===== src/rtl/cpu_pkg.sv =====
// Shared encodings for the multi-cycle MIPS-subset core:
// opcodes, function codes, FSM states and ALU operations.
package cpu_pkg;

    typedef enum logic [2:0] {
        S_FETCH,
        S_DECODE,
        S_EXEC,
        S_MEM,
        S_WB,
        S_HALT
    } state_e;

    typedef enum logic [2:0] {
        ALU_ADD,
        ALU_SUB,
        ALU_AND,
        ALU_OR,
        ALU_SLT,
        ALU_SLL,
        ALU_LUI
    } alu_op_e;

    localparam logic [5:0] OP_RTYPE = 6'h00;
    localparam logic [5:0] OP_J     = 6'h02;
    localparam logic [5:0] OP_JAL   = 6'h03;
    localparam logic [5:0] OP_BEQ   = 6'h04;
    localparam logic [5:0] OP_BNE   = 6'h05;
    localparam logic [5:0] OP_ADDIU = 6'h09;
    localparam logic [5:0] OP_ORI   = 6'h0d;
    localparam logic [5:0] OP_LUI   = 6'h0f;
    localparam logic [5:0] OP_LW    = 6'h23;
    localparam logic [5:0] OP_SW    = 6'h2b;

    localparam logic [5:0] FN_SLL  = 6'h00;
    localparam logic [5:0] FN_JR   = 6'h08;
    localparam logic [5:0] FN_ADDU = 6'h21;
    localparam logic [5:0] FN_SUBU = 6'h23;
    localparam logic [5:0] FN_AND  = 6'h24;
    localparam logic [5:0] FN_OR   = 6'h25;
    localparam logic [5:0] FN_SLT  = 6'h2a;

    function automatic logic is_legal(input logic [5:0] op,
                                      input logic [5:0] fn);
        logic ok;
        ok = 1'b0;
        case (op)
            OP_RTYPE: begin
                case (fn)
                    FN_SLL, FN_JR, FN_ADDU, FN_SUBU,
                    FN_AND, FN_OR, FN_SLT: ok = 1'b1;
                    default:               ok = 1'b0;
                endcase
            end
            OP_J, OP_JAL, OP_BEQ, OP_BNE, OP_ADDIU,
            OP_ORI, OP_LUI, OP_LW, OP_SW: ok = 1'b1;
            default: ok = 1'b0;
        endcase
        return ok;
    endfunction

    function automatic alu_op_e alu_sel(input logic [5:0] op,
                                        input logic [5:0] fn);
        alu_op_e sel;
        sel = ALU_ADD;
        case (op)
            OP_RTYPE: begin
                case (fn)
                    FN_SUBU: sel = ALU_SUB;
                    FN_AND:  sel = ALU_AND;
                    FN_OR:   sel = ALU_OR;
                    FN_SLT:  sel = ALU_SLT;
                    FN_SLL:  sel = ALU_SLL;
                    default: sel = ALU_ADD;
                endcase
            end
            OP_ORI:  sel = ALU_OR;
            OP_LUI:  sel = ALU_LUI;
            default: sel = ALU_ADD;
        endcase
        return sel;
    endfunction

endpackage


===== src/rtl/reg_file.sv =====
// 32x32 register file, two asynchronous read ports and one write port.
// r0 is hardwired to zero on read and never written.
module reg_file (
    input  logic        clk_i,
    input  logic        rst_ni,
    input  logic [4:0]  ra_a_i,
    input  logic [4:0]  ra_b_i,
    output logic [31:0] rd_a_o,
    output logic [31:0] rd_b_o,
    input  logic        we_i,
    input  logic [4:0]  wa_i,
    input  logic [31:0] wd_i
);

    logic [31:0] regs_q [32];

    always_ff @(posedge clk_i or negedge rst_ni) begin
        if (!rst_ni) begin
            for (int i = 0; i < 32; i++) begin
                regs_q[i] <= '0;
            end
        end else if (we_i && (wa_i != 5'd0)) begin
            regs_q[wa_i] <= wd_i;
        end
    end

    assign rd_a_o = (ra_a_i == 5'd0) ? 32'd0 : regs_q[ra_a_i];
    assign rd_b_o = (ra_b_i == 5'd0) ? 32'd0 : regs_q[ra_b_i];

endmodule


===== src/rtl/multi_cycle_cpu.sv =====
// Multi-cycle MIPS-subset core: FETCH/DECODE/EXEC/MEM/WB/HALT
// sequencer around a single shared memory bus.
module multi_cycle_cpu
    import cpu_pkg::*;
#(
    parameter logic [31:0] RESET_PC = 32'h0000_0000,
    parameter int unsigned CNT_W    = 32
) (
    input  logic             clock,
    input  logic             reset,
    output logic             mem_req,
    output logic             mem_we,
    output logic [31:0]      mem_addr,
    output logic [31:0]      mem_wdata,
    input  logic [31:0]      mem_rdata,
    input  logic             mem_ack,
    output logic [31:0]      data_result,
    output logic [CNT_W-1:0] retired,
    output logic             halted
);

    state_e           state_q, state_d;
    logic             live_q;
    logic [31:0]      pc_q, ir_q, a_q, b_q, imm_q, alu_q, mdr_q;
    logic [CNT_W-1:0] ret_q;

    logic [5:0]  op, fn;
    logic [4:0]  rs, rt, rd, shamt;
    logic        is_r, is_ld, is_st, is_jr, is_jmp, is_ctl, take;
    logic        fetch_ack, data_ack, retire;
    logic [31:0] rs_val, rt_val, imm_ext, opnd, alu_res;
    logic        rf_we;
    logic [4:0]  rf_wa;
    logic [31:0] rf_wd;

    assign op     = ir_q[31:26];
    assign fn     = ir_q[5:0];
    assign rs     = ir_q[25:21];
    assign rt     = ir_q[20:16];
    assign rd     = ir_q[15:11];
    assign shamt  = ir_q[10:6];
    assign is_r   = (op == OP_RTYPE);
    assign is_ld  = (op == OP_LW);
    assign is_st  = (op == OP_SW);
    assign is_jr  = is_r && (fn == FN_JR);
    assign is_jmp = (op == OP_J) || (op == OP_JAL);
    assign take   = ((op == OP_BEQ) && (a_q == b_q))
                 || ((op == OP_BNE) && (a_q != b_q));
    assign is_ctl = (op == OP_BEQ) || (op == OP_BNE)
                 || is_jmp || is_jr;

    assign imm_ext = (op == OP_ORI) ? {16'h0, ir_q[15:0]}
                                    : {{16{ir_q[15]}}, ir_q[15:0]};

    // live_q keeps the bus idle until the first edge after reset release
    assign mem_req   = live_q && ((state_q == S_FETCH) || (state_q == S_MEM));
    assign mem_we    = live_q && (state_q == S_MEM) && is_st;
    assign mem_addr  = (state_q == S_MEM) ? alu_q : pc_q;
    assign mem_wdata = b_q;
    assign fetch_ack = mem_req && mem_ack && (state_q == S_FETCH);
    assign data_ack  = mem_req && mem_ack && (state_q == S_MEM);

    assign retire = ((state_q == S_EXEC) && is_ctl)
                 || (data_ack && is_st)
                 || (state_q == S_WB);

    assign data_result = alu_q;
    assign retired     = ret_q;
    assign halted      = (state_q == S_HALT);

    assign rf_we = (state_q == S_WB)
                || ((state_q == S_EXEC) && (op == OP_JAL));
    assign rf_wa = (state_q == S_EXEC) ? 5'd31 : (is_r ? rd : rt);
    assign rf_wd = (state_q == S_EXEC) ? pc_q : (is_ld ? mdr_q : alu_q);

    reg_file u_rf (
        .clk_i  (clock),
        .rst_ni (reset),
        .ra_a_i (rs),
        .ra_b_i (rt),
        .rd_a_o (rs_val),
        .rd_b_o (rt_val),
        .we_i   (rf_we),
        .wa_i   (rf_wa),
        .wd_i   (rf_wd)
    );

    always_comb begin
        opnd    = is_r ? b_q : imm_q;
        alu_res = '0;
        case (alu_sel(op, fn))
            ALU_ADD: alu_res = a_q + opnd;
            ALU_SUB: alu_res = a_q - opnd;
            ALU_AND: alu_res = a_q & opnd;
            ALU_OR:  alu_res = a_q | opnd;
            ALU_SLT: alu_res = {31'd0, $signed(a_q) < $signed(opnd)};
            ALU_SLL: alu_res = b_q << shamt;
            ALU_LUI: alu_res = {imm_q[15:0], 16'h0};
            default: alu_res = '0;
        endcase
    end

    always_comb begin
        state_d = state_q;
        case (state_q)
            S_FETCH:  if (fetch_ack) state_d = S_DECODE;
            S_DECODE: state_d = is_legal(op, fn) ? S_EXEC : S_HALT;
            S_EXEC: begin
                if (is_ld || is_st) state_d = S_MEM;
                else if (is_ctl)    state_d = S_FETCH;
                else                state_d = S_WB;
            end
            S_MEM:    if (data_ack) state_d = is_ld ? S_WB : S_FETCH;
            S_WB:     state_d = S_FETCH;
            default:  state_d = S_HALT;
        endcase
    end

    always_ff @(posedge clock or negedge reset) begin
        if (!reset) begin
            state_q <= S_FETCH;
            live_q  <= 1'b0;
            pc_q    <= RESET_PC;
            ir_q    <= '0;
            a_q     <= '0;
            b_q     <= '0;
            imm_q   <= '0;
            alu_q   <= '0;
            mdr_q   <= '0;
            ret_q   <= '0;
        end else begin
            state_q <= state_d;
            live_q  <= 1'b1;
            if (fetch_ack) begin
                ir_q <= mem_rdata;
                pc_q <= pc_q + 32'd4;
            end
            if (state_q == S_DECODE) begin
                a_q   <= rs_val;
                b_q   <= rt_val;
                imm_q <= imm_ext;
            end
            if (state_q == S_EXEC) begin
                if (take)        pc_q <= pc_q + {imm_q[29:0], 2'b00};
                else if (is_jmp) pc_q <= {pc_q[31:28], ir_q[25:0], 2'b00};
                else if (is_jr)  pc_q <= a_q;
                if (!is_ctl)     alu_q <= alu_res;
            end
            if (data_ack && is_ld) mdr_q <= mem_rdata;
            if (retire) ret_q <= ret_q + CNT_W'(1);
        end
    end

endmodule


===== config.mk =====
export PLATFORM = asap7
export DESIGN_NAME = multi_cycle_cpu
export DESIGN_NICKNAME = d
export VERILOG_FILES = /design/src/rtl/cpu_pkg.sv /design/src/rtl/reg_file.sv /design/src/rtl/multi_cycle_cpu.sv
export SDC_FILE = /design/constraint.sdc
export NUM_CORES = 2
export LEC_CHECK = 0
export ABC_AREA = 1
export ABC_CLOCK_PERIOD_IN_PS = 1056
export BUFFER_PORTS_ARGS = -buffer_cell BUFx2_ASAP7_75t_R
export CAP_MARGIN = 20
export CORE_MARGIN = 2
export CORE_UTILIZATION = 65
export CORNER = TC
export DETAILED_ROUTE_END_ITERATION = 8
export PLACE_DENSITY = 0.84
export SLEW_MARGIN = 20
export SYNTH_ARGS = -nofsm -noshare
export SYNTH_HDL_FRONTEND = slang
export SYNTH_HIERARCHICAL = 1
export SYNTH_MINIMUM_KEEP_SIZE = 0
export SYNTH_SLANG_ARGS = --single-unit
export TNS_END_PERCENT = 30

===== constraint.sdc =====
# times in ps, capacitances in fF
create_clock -name clock -period 1056 [get_ports clock]
set_input_delay 0 -clock clock [delete_from_list [all_inputs] [get_ports clock]]
set_output_delay 0 -clock clock [all_outputs]
set_load 1 [all_outputs]

==> results.ini <==
[worst_setup_path]
cp_max_fo = 22
crit_slowest_cell = DFFASRHQNx1
path_cells = INVx1 > OAI21x1 > NAND3x1 > NAND2x2 > INVx1 > NAND2x1 > NOR2x1 > NAND2x1 > NOR2x1 > OAI21x1 > NAND2x1 > AO21x1 > FAx1 > OAI22x1 > OR3x1 > NOR2x1 > AOI21x1
path_class = reg -> reg
start_kind = flip-flop
crit_required_ps = 1138
max_stage_delay_ps = 131
end_kind = flip-flop
cp_data_arrival_time_ps = 889

[floorplan]
die_area_sq_um = 2608
io_pins = 166
initial_core_util_pct = 65.62
core_sq_um = 2194
num_rows = 173
die_h_um = 51.07
die_w_um = 51.07

[route]
ant_nets = 0
routed_wl_um = 42690
wire_per_inst_um = 3.223
via_count = 113900
drt-initial-drc-count = 2979
vias_per_cell = 8.599
drcViolationCount = 0
first_pass_iters = 6

[yosys]
ys_seq_area_share_pct = 32.57
postSynthAreaPerCell_sq_um = 0.1219
netlist_area_sq_um = 1440
synth_top_area_share_pct = 32.57
synth_area_leaders = DFFASRHQNx1 (33%), NOR2x1 (13%), OAI21x1 (10%)
yosysWarnings = 33
synth_seq_cells = 1237
synthesis.instances = 11810
ys.flop_type = DFFASRHQNx1
yosysUniqueCellTypes = 46
yosys.area.top_type = DFFASRHQNx1
async_flop_share_pct = 100.0

[placement]
gp_congestion = 0.6923
dpl_cell_area_sq_um = 1462
port_buffers = 165
dp_hpwl_um = 27290

[cts]
cts_setup_buffers = 0
clk_pin_slew_ps = 16
ctsHoldBuffers = 241
cts_buffer_depth = 3
cts_tree = done
htree_levels = 3
clk_latency_ps = 103
numCtsBuffers = 72
cts-root-buf = BUFx16f
clock-sinks = 1237

[run_status]
outcome = finished, violations left
failed_checks = max-slew violations

[global_routing]
grt_pass1_wl_um = 61260
grt_util_all_layers_pct = 19.00
overflow = 0
grt_pass1_vias = 99590
grt_start_max_net_pins = 159

[power_and_ir_drop]
netSwitchingPower_uw = 5648
irDropWorstVdd_mv = 3.810
clockPowerShare_pct = 12.3
p_per_area_nw_per_um2 = 7012
switching_share_pct = 52.77
p_comb_share_pct = 66.3
intPower_uw = 5053
p_leak_uw = 1.103
seqPwrFrac_pct = 21.4

[cells_and_area]
nNetsFinal = 12800
final_cell_mix = NOR2x1 (2,092), AO21x1 (1,498), OAI21x1 (1,274)
final_common_cell = NOR2x1
areaGrowthSynthToFinish_pct = 5.987
n_antenna_cell = 0
fin_area_sq_um = 1526
drive_gt1_share_pct = 14.27

[flow_run]
max-cap-violations = 0

[sta]
min_period_ps = 806.4
fin_skew_ps = 12.83
holdWs_ps = 1.180
slew_viol_final = 51
tns_ps = 0
setup_viol = 0
max_freq_ghz = 1.240
tightestPinTransition_ps = 441.4
hold_violations = 0
finalCritPeriodShare_pct = 76.36
rsz0062_at_grt = false
slew_headroom_pct = -37.94

[min_path]
min_path_type = in -> async

-- layer usage --
| metal | wire [um] | track usage [%] | vias to the layer above |
|---|---|---|---|
| M4 | 8876 | 8.198 | 1291 |
| M5 | 2004 | 5.325 | 90 |
| M6 | 106 | 0.06792 | 16 |
| M1 | - | - | 38730 |
| M3 | 20510 | 38.60 | 12700 |
| M7 | 61 | 0.2049 | - |
| M2 | 11130 | 40.99 | 61080 |
-- through the flow --
stage	power [uW]	util, %	std cells	setup WS, ps
floorplan	8179	-	13050	495.7
CTS	10460	69.22	13230	272.3
global placement	9029	66.60	12860	267.1
detailed placement	9131	66.64	12860	266.0
global route	10930	69.55	13250	225.4
finish	10700	69.55	13250	249.6
-- flip-flops by register name, summed over array words and instances (netlist names) --
signal       cells
retired         32
pc_q            32
live_q           1
u_rf/regs_q    992
a_q             32
mdr_q           32
mem_wdata       32
state_q          3
data_result     32
ir_q            32
imm_q           17
-- layout make-up --
class	count	area (sq um)
multi-input cells	8445	842.7
flip-flops and latches	1237	468.9
repair buffers	591	55.72
inverters	1178	52.98
fillers	10520	668.3
clock buffers	108	37.11
clock inverters	17	1.939
tie cells	1238	54.15
well taps	433	12.63
-- path summary, 6_finish.rpt --
| check | from | slack, ps | depth (start not counted) | endpoint |
|---|---|---|---|---|
| worst min register to register | retired[17] | 66 | 1 | retired[17] |
| worst min-delay path | reset | 1 | 6 | u_rf/regs_q[388] |
| min in group clock | mem_rdata[29] | 17 | 7 | ir_q[29] |
| worst max-delay path | imm_q[30] | 250 | 17 | data_result[31] |
| worst max register to register | imm_q[30] | 250 | 17 | data_result[31] |
| max in group asynchronous | reset | 697 | 10 | u_rf/regs_q[376] |
-- cells by family (layout without fill, tap and decap cells) --
| kind of cell | count (synthesis) | count (layout) | share of synthesized area [%] |
|---|---|---|---|
| and+or+nand+nor | 4286 | 4286 | 27.05 |
| AOI/OAI and AO/OA | 4004 | 4004 | 29.78 |
| buffers and inverters | 2126 | 1894 | 8.905 |
| DFF | 1237 | 1237 | 32.57 |
| xor gates and xnor gates | 132 | 132 | 1.470 |
| adders and majority gates | 23 | 23 | 0.2299 |
| other | 2 | 1238 | 0.006075 |
-- worst max-delay path: cells and delay by family, from the launching register on --
| kind | cells | cell delay (ps) |
|---|---|---|
| adder cells (fa/ha/maj) | 1 | 52 |
| buffers and inverters | 2 | 146 |
| AND/OR/NAND/NOR | 9 | 256 |
| flip-flops | 1 | 131 |
| AO/OA/AOI/OAI | 5 | 197 |
-- synthesized netlist by cell type, drive strengths merged, types with 73 or more instances --
cell,n
NAND2,1116
AOI21,868
INV,1178
AND2,600
BUF,948
AO21,1498
NOR3,81
OAI21,1274
OR4,73
AND3,88
XOR2,103
AOI211,78
OA21,183
OR2,73
NOR2,2116
DFFASRHQN,1237
-- power by group through the flow --
stage,registers [uW],logic [uW],clock network [uW]
floorplan,2100,6080,0
global placement,2290,6730,0
detailed placement,2310,6830,0
CTS,2280,6870,1300
global route,2310,7270,1350
finish,2290,7090,1320
Note: power is estimated with default switching activity, not from simulation.
